**config.mk**
```make
export PLATFORM = asap7
export DESIGN_NAME = adc_conversion_sequencer
export DESIGN_NICKNAME = d
export VERILOG_FILES = /design/src/rtl/adc_conversion_sequencer.sv
export SDC_FILE = /design/constraint.sdc
export NUM_CORES = 1
export LEC_CHECK = 0
export BUFFER_PORTS_ARGS = -buffer_cell BUFx2_ASAP7_75t_R
export CORE_MARGIN = 0.75
export CORE_UTILIZATION = 59
export CORNER = WC
export DETAILED_ROUTE_END_ITERATION = 8
export MAX_ROUTING_LAYER = M5
export PLACE_DENSITY = 0.84
export SKIP_LAST_GASP = 1
export SLEW_MARGIN = 40
export SYNTH_ARGS = -nofsm -noshare
export SYNTH_HDL_FRONTEND = slang
export SYNTH_SLANG_ARGS = --single-unit
```
**constraint.sdc**
```tcl
# times in ps, capacitances in fF
create_clock -name clk -period 800 [get_ports clk]
set_input_delay 160 -clock clk [delete_from_list [all_inputs] [get_ports clk]]
set_output_delay 160 -clock clk [all_outputs]
set_load 1 [all_outputs]
```
**src/rtl/adc_conversion_sequencer.sv**
```systemverilog
// adc_conversion_sequencer
//   Sequences the SAR-ADC digital core (adc_core_digital) for single-shot or
//   periodic conversions. Shares the core clock, holds the core in reset
//   between conversions, presents latched configuration words, aborts a
//   conversion that never completes, and buffers results in a small FIFO with
//   a valid/ready handshake toward the host.
//
// Ports
//   clk, rst_n            clock (core clk_dig_in net), synchronous active-low reset
//   start_single_in       pulse: request one conversion (IDLE only)
//   continuous_in         level: free-running conversions while high
//   stop_in               pulse: end continuous operation
//   interval_in           idle cycles between continuous conversions
//   avg_control_in        averaging setting, latched at ARM
//   osr_mode_in           oversampling mode, latched at ARM
//   clear_flags_in        pulse: clears overflow_out / timeout_out
//   adc_rst_n_out         core reset, high only while converting
//   config_1_out          {10'b0, osr, avg} latched at ARM
//   config_2_out          reserved, always zero
//   adc_result_in         core result
//   adc_conv_finished_in  core completion strobe
//   result_out            FIFO head data
//   result_valid_out      FIFO not empty
//   result_ready_in       consumer accepts head
//   fifo_level_out        entries stored
//   busy_out              sequencer not idle
//   overflow_out          sticky: a result was dropped
//   timeout_out           sticky: a conversion was aborted
module adc_conversion_sequencer #(
  parameter int unsigned FIFO_DEPTH     = 4,
  parameter int unsigned TIMEOUT_CYCLES = 1023
) (
  input  logic                        clk,
  input  logic                        rst_n,
  input  logic                        start_single_in,
  input  logic                        continuous_in,
  input  logic                        stop_in,
  input  logic [15:0]                 interval_in,
  input  logic [2:0]                  avg_control_in,
  input  logic [2:0]                  osr_mode_in,
  input  logic                        clear_flags_in,
  output logic                        adc_rst_n_out,
  output logic [15:0]                 config_1_out,
  output logic [15:0]                 config_2_out,
  input  logic [15:0]                 adc_result_in,
  input  logic                        adc_conv_finished_in,
  output logic [15:0]                 result_out,
  output logic                        result_valid_out,
  input  logic                        result_ready_in,
  output logic [$clog2(FIFO_DEPTH):0] fifo_level_out,
  output logic                        busy_out,
  output logic                        overflow_out,
  output logic                        timeout_out
);

  localparam int unsigned   PW         = $clog2(FIFO_DEPTH);
  localparam int unsigned   LW         = PW + 1;
  localparam logic [15:0]   TCNT_LAST  = 16'(TIMEOUT_CYCLES - 1);
  localparam logic [LW-1:0] LEVEL_FULL = LW'(FIFO_DEPTH);

  typedef enum logic [1:0] {
    S_IDLE,
    S_ARM,
    S_CONVERT,
    S_WAIT
  } state_t;

  state_t        state_q, state_d;
  logic [15:0]   tcnt_q, tcnt_d;
  logic [15:0]   wcnt_q, wcnt_d;
  logic [15:0]   interval_q;
  logic          mode_cont_q;
  logic          stop_pend_q;
  logic          cont_block_q;
  logic          push_req;
  logic          timeout_evt;

  logic [15:0]   mem [FIFO_DEPTH];
  logic [PW-1:0] wr_ptr_q, rd_ptr_q, rd_ptr_d;
  logic [LW-1:0] level_d;
  logic [15:0]   head_d;
  logic          pop, push, full, overflow_evt;

  assign config_2_out = '0;

  // Next-state logic
  always_comb begin
    state_d     = state_q;
    tcnt_d      = tcnt_q;
    wcnt_d      = wcnt_q;
    push_req    = 1'b0;
    timeout_evt = 1'b0;
    unique case (state_q)
      S_IDLE: begin
        if (start_single_in || (continuous_in && !cont_block_q)) state_d = S_ARM;
      end
      S_ARM: begin
        tcnt_d  = '0;
        state_d = S_CONVERT;
      end
      S_CONVERT: begin
        tcnt_d = tcnt_q + 16'd1;
        if (adc_conv_finished_in) begin
          push_req = 1'b1;
          if (!mode_cont_q || stop_pend_q || stop_in || !continuous_in) begin
            state_d = S_IDLE;
          end else if (interval_q == '0) begin
            state_d = S_ARM;
          end else begin
            wcnt_d  = '0;
            state_d = S_WAIT;
          end
        end else if (tcnt_q == TCNT_LAST) begin
          timeout_evt = 1'b1;
          state_d     = S_IDLE;
        end
      end
      S_WAIT: begin
        if (stop_in || !continuous_in) begin
          state_d = S_IDLE;
        end else if (wcnt_q == interval_q - 16'd1) begin
          state_d = S_ARM;
        end else begin
          wcnt_d = wcnt_q + 16'd1;
        end
      end
      default: state_d = S_IDLE;
    endcase
  end

  // FIFO bookkeeping; head_d is the head after this edge so result_out stays registered
  always_comb begin
    pop          = result_valid_out & result_ready_in;
    full         = (fifo_level_out == LEVEL_FULL);
    push         = push_req & (~full | pop);
    overflow_evt = push_req & full & ~pop;
    rd_ptr_d     = pop ? rd_ptr_q + PW'(1) : rd_ptr_q;
    level_d      = fifo_level_out;
    if (push && !pop) begin
      level_d = fifo_level_out + LW'(1);
    end else if (!push && pop) begin
      level_d = fifo_level_out - LW'(1);
    end
    head_d = result_out;
    if (level_d != '0) begin
      head_d = (push && (wr_ptr_q == rd_ptr_d)) ? adc_result_in : mem[rd_ptr_d];
    end
  end

  always_ff @(posedge clk) begin
    if (!rst_n) begin
      state_q <= S_IDLE;
    end else begin
      state_q <= state_d;
    end
  end

  always_ff @(posedge clk) begin
    if (push) mem[wr_ptr_q] <= adc_result_in;
  end

  always_ff @(posedge clk) begin
    if (!rst_n) begin
      tcnt_q           <= '0;
      wcnt_q           <= '0;
      interval_q       <= '0;
      mode_cont_q      <= 1'b0;
      stop_pend_q      <= 1'b0;
      cont_block_q     <= 1'b0;
      adc_rst_n_out    <= 1'b0;
      busy_out         <= 1'b0;
      config_1_out     <= '0;
      wr_ptr_q         <= '0;
      rd_ptr_q         <= '0;
      fifo_level_out   <= '0;
      result_valid_out <= 1'b0;
      result_out       <= '0;
      overflow_out     <= 1'b0;
      timeout_out      <= 1'b0;
    end else begin
      tcnt_q        <= tcnt_d;
      wcnt_q        <= wcnt_d;
      adc_rst_n_out <= (state_d == S_CONVERT);
      busy_out      <= (state_d != S_IDLE);

      if (state_q == S_IDLE) begin
        mode_cont_q <= continuous_in & ~start_single_in;
        stop_pend_q <= 1'b0;
      end else if ((state_q == S_ARM || state_q == S_CONVERT) && stop_in) begin
        stop_pend_q <= 1'b1;
      end

      if (state_q == S_ARM) begin
        config_1_out <= {10'b0, osr_mode_in, avg_control_in};
        interval_q   <= interval_in;
      end

      // A stop that ends a run keeps a still-high continuous_in from
      // re-arming straight out of IDLE; the block lifts once the level drops.
      if (!continuous_in) begin
        cont_block_q <= 1'b0;
      end else if (state_q != S_IDLE && state_d == S_IDLE && (stop_in || stop_pend_q)) begin
        cont_block_q <= 1'b1;
      end

      if (push) wr_ptr_q <= wr_ptr_q + PW'(1);
      rd_ptr_q         <= rd_ptr_d;
      fifo_level_out   <= level_d;
      result_valid_out <= (level_d != '0);
      result_out       <= head_d;

      if (overflow_evt)        overflow_out <= 1'b1;
      else if (clear_flags_in) overflow_out <= 1'b0;
      if (timeout_evt)         timeout_out  <= 1'b1;
      else if (clear_flags_in) timeout_out  <= 1'b0;
    end
  end

endmodule

```
== Word level (Yosys, flattened, before mapping) ==
Memory sizes are Yosys's and may differ from the RTL's. A register that Yosys moved wholly into a read port is not among the register bits.
Index checks and enable logic that the tools add are counted.
Storage, ports and cells
  output and inout bits: 56
  bits in writable memories: 64
  memories kept: 1
  word-level logic and storage cells: 106
  flip-flop bits (word level): 71
Memories
  mem: words 4, width 16, read ports 1, clocked after memory_dff 1, write ports 1, RTL line 78  | logic [15:0] mem [FIFO_DEPTH];
Operators by class
  reduce and logical (&&, ||, !) cells: 32
  eq/ne operators: 12
  bitwise logic cells: 10
  multiplexer cells: 28
  add/sub/neg operators: 7
Operator list (number)
  16-bit 2-to-1 mux: 5
  16-bit case mux with 2 select lines: 2
  16-bit by 1-bit adder with 16-bit output, second input constant: 2
  16-bit by 10-bit == test with 1-bit output, second input constant: 1
  16-bit == test: 1
  16-bit zero test: 1
  2-bit 2-to-1 mux: 8
  16-bit by 1-bit subtractor with 16-bit output, second input constant: 1
  2-bit nonzero test: 6
  1-bit 2-to-1 mux: 10
  2-bit != test, second input constant: 5
  2-bit case mux with 4 select lines: 1
  1-bit logical OR: 7
  2-bit == test, second input constant: 3
  1-bit logical AND: 6
  1-bit zero test: 6
  3-bit 2-to-1 mux: 2
  6-bit AND reduction: 1
  1-bit AND: 5
  2-bit by 1-bit adder with 2-bit output, second input constant: 2
  2-bit zero test: 2
  1-bit inverter: 4
  3-bit by 1-bit adder with 3-bit output, second input constant: 1
  3-bit == test, second input constant: 1
  6 further kinds: 6

== Longest topological paths before layout ==
Gate-level depths: netlist of the first run.
  depth in word-level cells: 10
  mapped depth: 11
  depth with buffers taken out: 8

== Worst setup path after synthesis of the first run ==
OpenSTA, ideal clock, no wires.
  path type: input-to-reg
  start point: in result_ready_in
  end point: reg result_out[7], read port of mem
  data arrival time: 633.2 ps
  setup time: 8.5 ps
  cell stages on the path: 10
  buffers on the path: 2
  data required time: 791.5 ps
  setup slack: 158.3 ps
  cell sequence: INVx1 > OR3x1 > XOR2x2 > XNOR2x2 > OR3x1 > BUFx2 > OA21x2 > OR3x1 > OA211x2 > BUFx2
On the way
  cells in the longest elaborated chain, start to end: 8
Ends and longest elaborated chain
  start, declared: RTL line 49  | input logic result_ready_in,
  1-bit AND (*): RTL line 133  | pop = result_valid_out & result_ready_in;
  1-bit bitwise OR: RTL line 135  | push = push_req & (~full | pop);
  1-bit AND: RTL line 135
  1-bit zero test: RTL line 141  | end else if (!push && pop) begin
  1-bit logical AND: RTL line 141
  3-bit 2-to-1 mux: RTL line 141
  3-bit 2-to-1 mux: RTL line 139  | if (push && !pop) begin
  3-bit nonzero test: RTL line 145  | if (level_d != '0) begin
  end, declared: RTL line 47  | output logic [15:0] result_out,
Every way passes the cells marked *; elsewhere a longest branch is shown, timed or not.
A chain may end at the register's enable or synchronous reset.

== Worst setup path in the final report of the first run ==
  start point: reg state_q[1]
  end point: reg result_out[4], read port of mem
On the way
  cells in the longest elaborated chain, start to end: 8
Ends and longest elaborated chain
  start, declared: RTL line 68  | state_t state_q, state_d;
  start signal, assigned: RTL line 154  | state_q <= state_d;
  2-bit == test (*): RTL line 93  | unique case (state_q)
  1-bit 2-to-1 mux (*): RTL line 93
  1-bit AND (*): RTL line 135
  1-bit zero test: RTL line 141
  1-bit logical AND: RTL line 141
  3-bit 2-to-1 mux: RTL line 141
  3-bit 2-to-1 mux (*): RTL line 139
  3-bit nonzero test (*): RTL line 145
Marks and branches as above.

==> results.toml, run 1 <==
[cts]
cts_setup_buffers = 0
numCtsBuffers = 17
cts_root_buf = "BUFx4"
htreeDepth = 4
cts_hold_buf = 0
clk_path_buf_depth = 2
insertion_delay_ps = 126
cts_tree = "built"
clock_sinks = 151
ctsResizeCount = 0
clk_pin_slew_ps = 24

[logic_synthesis]
syn_inst = 942
yosys_most_used_dff = "DFFHQNx1"
ys_seq_area_share_pct = 38.2
synth_area_per_cell_um2 = 0.122
ys_async_sr_fraction_pct = 0
ys_warn_count = 1
ys_ff_latch = 151
syn_area_um2 = 115
synth_cell_types = 40

[global_routing]
grt_pass1_vias = 7060
grt-ovfl-total = 0
grt_max_degree = 49
grt_pass1_wl_mm = 3.24
grtUsageTotal_pct = 13.3

[worst_setup_path]
critical_path_class = "reg -> reg"
path_cells = "INVx1 -> AND3x1 -> NOR2x1 -> OR3x1 -> OA21x2 -> OAI22x1 -> BUFx2 -> AO21x1 -> OA211x2"
required_ps = 904
path_delay_family = "simple AND/OR/NAND/NOR gates"
critPathMaxStageDelay_ps = 118
crit_fanout = 10
start_kind = "flop"
crit_arrival_ps = 730
crit_path_top_delay_cell = "DFFHQNx1"
cp-end-kind = "flop"
cp_num_buf_inv = 2

[detailed_routing]
firstDrtPassIters = 4
vias = 7757
route.detailed.drc = 0
wl_mm = 2.02
via_per_inst = 7.10
wl_per_cell_um = 1.85
first_iter_violations = 144
postRouteAntennaNets = 0

[placement]
place_congestion = 0.605
dpl.hpwl_mm = 1.40
port_buffers = 75
placed_area_um2 = 118
placed_cells = 1053
pre_cts_slack_ps = 135

[sta]
setup_tns_ps = 0
worst_pin_slew_ps = 166
slew_headroom_pct = 48.1
slew_violations = 0
fin_crit_sh_pct = 78.3
timing.fmax_mhz = 1600
skew_ps = 7.95
hold_violations = 0
period_needed_ps = 627
setup_ws_ps = 173
rsz0062_at_grt = "false"
setup_viol = 0

[floorplan]
pin_count = 102
die-area_um2 = 240
rows = 51
start_util_pct = 60.1
die_h_um = 15.5
core-area_um2 = 192
die_w_um = 15.5

[power]
peakVddDrop_v = 0.00197
p_per_area_nw_per_um2 = 4940
total_power_w = 0.000620
p_leak_nw = 1580

[job]
cap_violations = 0

[layout]
diodes = 0
syn_to_final_growth_pct = 8.76
nNetsFinal = 1024
fin_cells = 1093
nFillCells = 956
drive_gt1_share_pct = 35.6
fin_area_um2 = 125

[hold_path]
hp-class = "in -> reg"

[run_status]
outcome = "complete, no violations"
[cells in the mapped netlist (10+ instances only)]
cell type | number | area, um2
OR3x1 | 40 | 3.50
XNOR2x2 | 23 | 3.69
OA21x2 | 38 | 3.88
OA211x2 | 80 | 9.33
AO21x1 | 87 | 7.61
AND4x1 | 11 | 1.12
BUFx2 | 106 | 7.73
XOR2x2 | 10 | 1.60
NOR2x1 | 71 | 6.21
AND2x2 | 25 | 2.19
DFFHQNx1 | 151 | 44.0
INVx1 | 106 | 4.64
AND3x1 | 34 | 2.97
OR2x2 | 31 | 2.71
NAND2x1 | 75 | 6.56
[worst reg2reg max path, delay by kind of cell (launching register included)]
kind	cells	stage delay (ps)
DFF	1	118
AOI/OAI and AO/OA	4	168
and+or+nand+nor	3	169
buffers and inverters	2	151
[placed cells by master, fill, tap and decap left out, drive strengths merged, types with 2 or more instances in the layout]
| cell | netlist | routed |
|---|---|---|
| AND2 | 25 | 25 |
| AND3 | 34 | 34 |
| AND4 | 13 | 13 |
| AND5 | 8 | 8 |
| AO21 | 87 | 87 |
| AOI21 | 5 | 5 |
| AOI211 | 2 | 2 |
| BUF | 111 | 126 |
| DFFHQN | 151 | 151 |
| INV | 107 | 116 |
| NAND2 | 75 | 75 |
| NAND3 | 2 | 2 |
| NOR2 | 71 | 71 |
| NOR3 | 2 | 2 |
| OA21 | 38 | 38 |
| OA211 | 80 | 80 |
| OA31 | 2 | 2 |
| OAI21 | 5 | 5 |
| OR2 | 32 | 32 |
| OR3 | 40 | 40 |
| OR4 | 9 | 9 |
| OR5 | 2 | 2 |
| TIELO | 1 | 26 |
| XNOR2 | 24 | 24 |
| XOR2 | 10 | 10 |
[stage by stage]
step,util (%),hold slack [ps]
CTS,64.9,64.6
finish,65.4,67.1
global placement,61.2,97.1
global route,65.4,61.3
detailed placement,61.7,96.7
floorplan,-,92.8
[state kept, by name, summed over array words and instances, names as in the netlist, 3 cells and up]
signal          count
config_1_out        6
tcnt_q             16
mem                64
wcnt_q             16
result_out         16
fifo_level_out      3
interval_q         16
[layer usage]
metal  wire, um  share of wire [%]  global-route usage, %
M7            0                  0                      -
M6            0                  0                      -
M5           60                3.0                   2.82
M4          173                8.5                   3.08
M3          999                 49                   20.8
M2          790                 39                   23.0
[area by class of cell]
class	instances	area [um2]	area share (%)
clock buffer	23	5.21	4.15
clock inverter	9	0.860	0.685
inverter	107	4.69	3.74
multi-input combinational	572	58.1	46.3
sequential	151	44.0	35.1
tap	102	2.97	2.37
tie	26	1.14	0.906
timing repair buffer	103	8.49	6.76
[logic make-up after synthesis]
logic type,after synthesis,synth area share (%)
AOI/OAI and AO/OA,225,20.5
xor gates and xnor gates,34,4.74
other,1,0.0379
DFF,151,38.2
buffers and inverters,218,11.4
and+or+nand+nor,313,25.1
[final timing paths]
check	startpoint	endpoint	slack, ps	depth (start not counted)
setup / recovery	state_q[1]	result_out[4]	173	9
hold / removal	continuous_in	cont_block_q	67	2
setup reg to reg	state_q[1]	result_out[4]	173	9
hold reg to reg	mem[3][15]	mem[3][15]	97	2
[where the power goes]
group,switching [W],internal [W],total [W]
Sequential,0.0000209,0.000229,0.000250
Combinational,0.0000749,0.000107,0.000183
Clock,0.0000729,0.000113,0.000186
No activity file was read; power rests on OpenSTA's default activity.
==> run 2: changes to the inputs <==
- clock period: 800 -> 600 ps (I/O delays scaled with it)
==> results.toml, run 2 (synthesis gave the netlist of run 1 again) <==
[worst_setup_path]
crit_top_cell = "AND4x2"
path_delay_family = "simple AND/OR/NAND/NOR gates"
path_cells = "AND4x2 -> AND5x2 -> OA21x2 -> AND5x1 -> AND4x2 -> OR2x6 -> OR4x1 -> AND3x1"
r2r_start = "interval_q[4]"
required_ps = 702
critical_path_class = "reg -> reg"
cp_num_buf_inv = 0
crit_path_top_delay_cell = "DFFHQNx1"
critPathMaxStageDelay_ps = 103
cp-end-kind = "flop"
cp-startpoint = "interval_q[4]"
crit_fanout = 11
crit_arrival_ps = 684
start_kind = "flop"

[power]
total_power_w = 0.000808
p_per_area_nw_per_um2 = 6420
pwr-share-seq_pct = 41.0
internal-power_w = 0.000579
p_leak_nw = 1550
switchingPower_w = 0.000228
pwr-share-comb_pct = 30.2
peakVddDrop_v = 0.00281
swShare_pct = 28.2
clkPwrFrac_pct = 28.9

[sta]
rsz0062_at_grt = "false"
finalHoldWorstSlack_ps = 24.7
setup_viol = 0
setup_tns_ps = 0
fin_crit_sh_pct = 96.9
period_needed_ps = 582
worst_pin_slew_ps = 183
slew_violations = 0
hold_violations = 0
setup_ws_ps = 18.4
timing.fmax_mhz = 1720
skew_ps = 8.61
slew_headroom_pct = 42.7

[cts]
insertion_delay_ps = 127
htreeDepth = 4
cts_hold_buf = 0
clk_pin_slew_ps = 24
numCtsBuffers = 17
clk_path_buf_depth = 2
cts_root_buf = "BUFx4"
clock_sinks = 151
cts_tree = "built"

[global_routing]
grt_pass1_vias = 7011
grtUsageTotal_pct = 13.4
grt_max_degree = 36
grt-ovfl-total = 0
grt_pass1_wl_mm = 3.25

[layout]
syn_to_final_growth_pct = 9.12
nNetsFinal = 1029
fin_cells = 1098
regMostFlops = "mem"
largest_reg_flops = 64
final_common_cell = "DFFHQNx1"
final_cell_mix = "DFFHQNx1, INVx1, BUFx2"
drive_gt1_share_pct = 36.1
diodes = 0

[floorplan]
core-area_um2 = 192
die_w_um = 15.5
die-area_um2 = 240
rows = 51
start_util_pct = 60.1
pin_count = 102
die_h_um = 15.5

[placement]
dpl.hpwl_mm = 1.38
pre_cts_slack_ps = 5.62
port_buffers = 75
placed_cells = 1066
place_congestion = 0.600

[detailed_routing]
vias = 7637
wl_per_cell_um = 1.81
postRouteAntennaNets = 0
wl_mm = 1.99
route.detailed.drc = 0
first_iter_violations = 172
firstDrtPassIters = 4
via_per_inst = 6.96

[job]
cap_violations = 0

[hold_path]
hp-class = "in -> reg"
hp-start = "continuous_in"

[run_status]
outcome = "complete, no violations"
run 2: changes by cell type in the layout (fill, tap and decap cells not counted), moves of 2 or more:
cell,previous run,this run
BUFx2,82,98
BUFx3,11,3
CKINVDCx5p33,0,4
BUFx6f,6,3
BUFx24,3,1
BUFx5,2,4
INVx5,4,2
run 2: routing by layer:
| metal | GRT usage, % | routed length, um |
|---|---|---|
| M5 | 2.87 | 61 |
| M2 | 23.5 | 793 |
| M3 | 20.6 | 964 |
| M7 | - | 0 |
| M6 | - | 0 |
| M4 | 3.08 | 170 |
run 2: power groups by stage:
stage	registers (W)	clock network, W	logic, W
finish	0.000331	0.000233	0.000244
floorplan	0.000338	0	0.000218
CTS	0.000331	0.000235	0.000244
global placement	0.000339	0	0.000241
global route	0.000333	0.000243	0.000256
detailed placement	0.000339	0	0.000243
run 2: per-stage QoR:
| stage | utilization (%) | instance area, um2 |
|---|---|---|
| 2_1_floorplan | - | 116 |
| 6_report | 65.6 | 126 |
| 3_5_place_dp | 62.2 | 119 |
| 3_3_place_gp | 62.2 | 119 |
| 4_1_cts | 65.6 | 126 |
| 5_1_grt | 65.6 | 126 |
run 2: timing repair:
item | in CTS | in global routing
gates resized for setup | 0 | 2
setup buffers | 0 | 0
endpoints found under the setup margin | 0 | 10
run 2: path summary, 6_finish.rpt:
kind / to / slack (ps) / cells past startpoint
setup / recovery: wcnt_q[10] / 18 / 8
hold / removal: cont_block_q / 25 / 2
setup reg to reg: wcnt_q[10] / 18 / 8
hold reg to reg: wcnt_q[11] / 98 / 1
run 2: final cells by class:
class | instances | area (um2)
Inverter | 107 | 4.69
Clock inverter | 11 | 2.22
Multi-Input combinational cell | 572 | 58.1
Sequential cell | 151 | 44.0
Clock buffer | 21 | 4.42
Tap cell | 102 | 2.97
Timing Repair Buffer | 108 | 8.31
Fill cell | 1010 | 65.9
Tie cell | 26 | 1.14
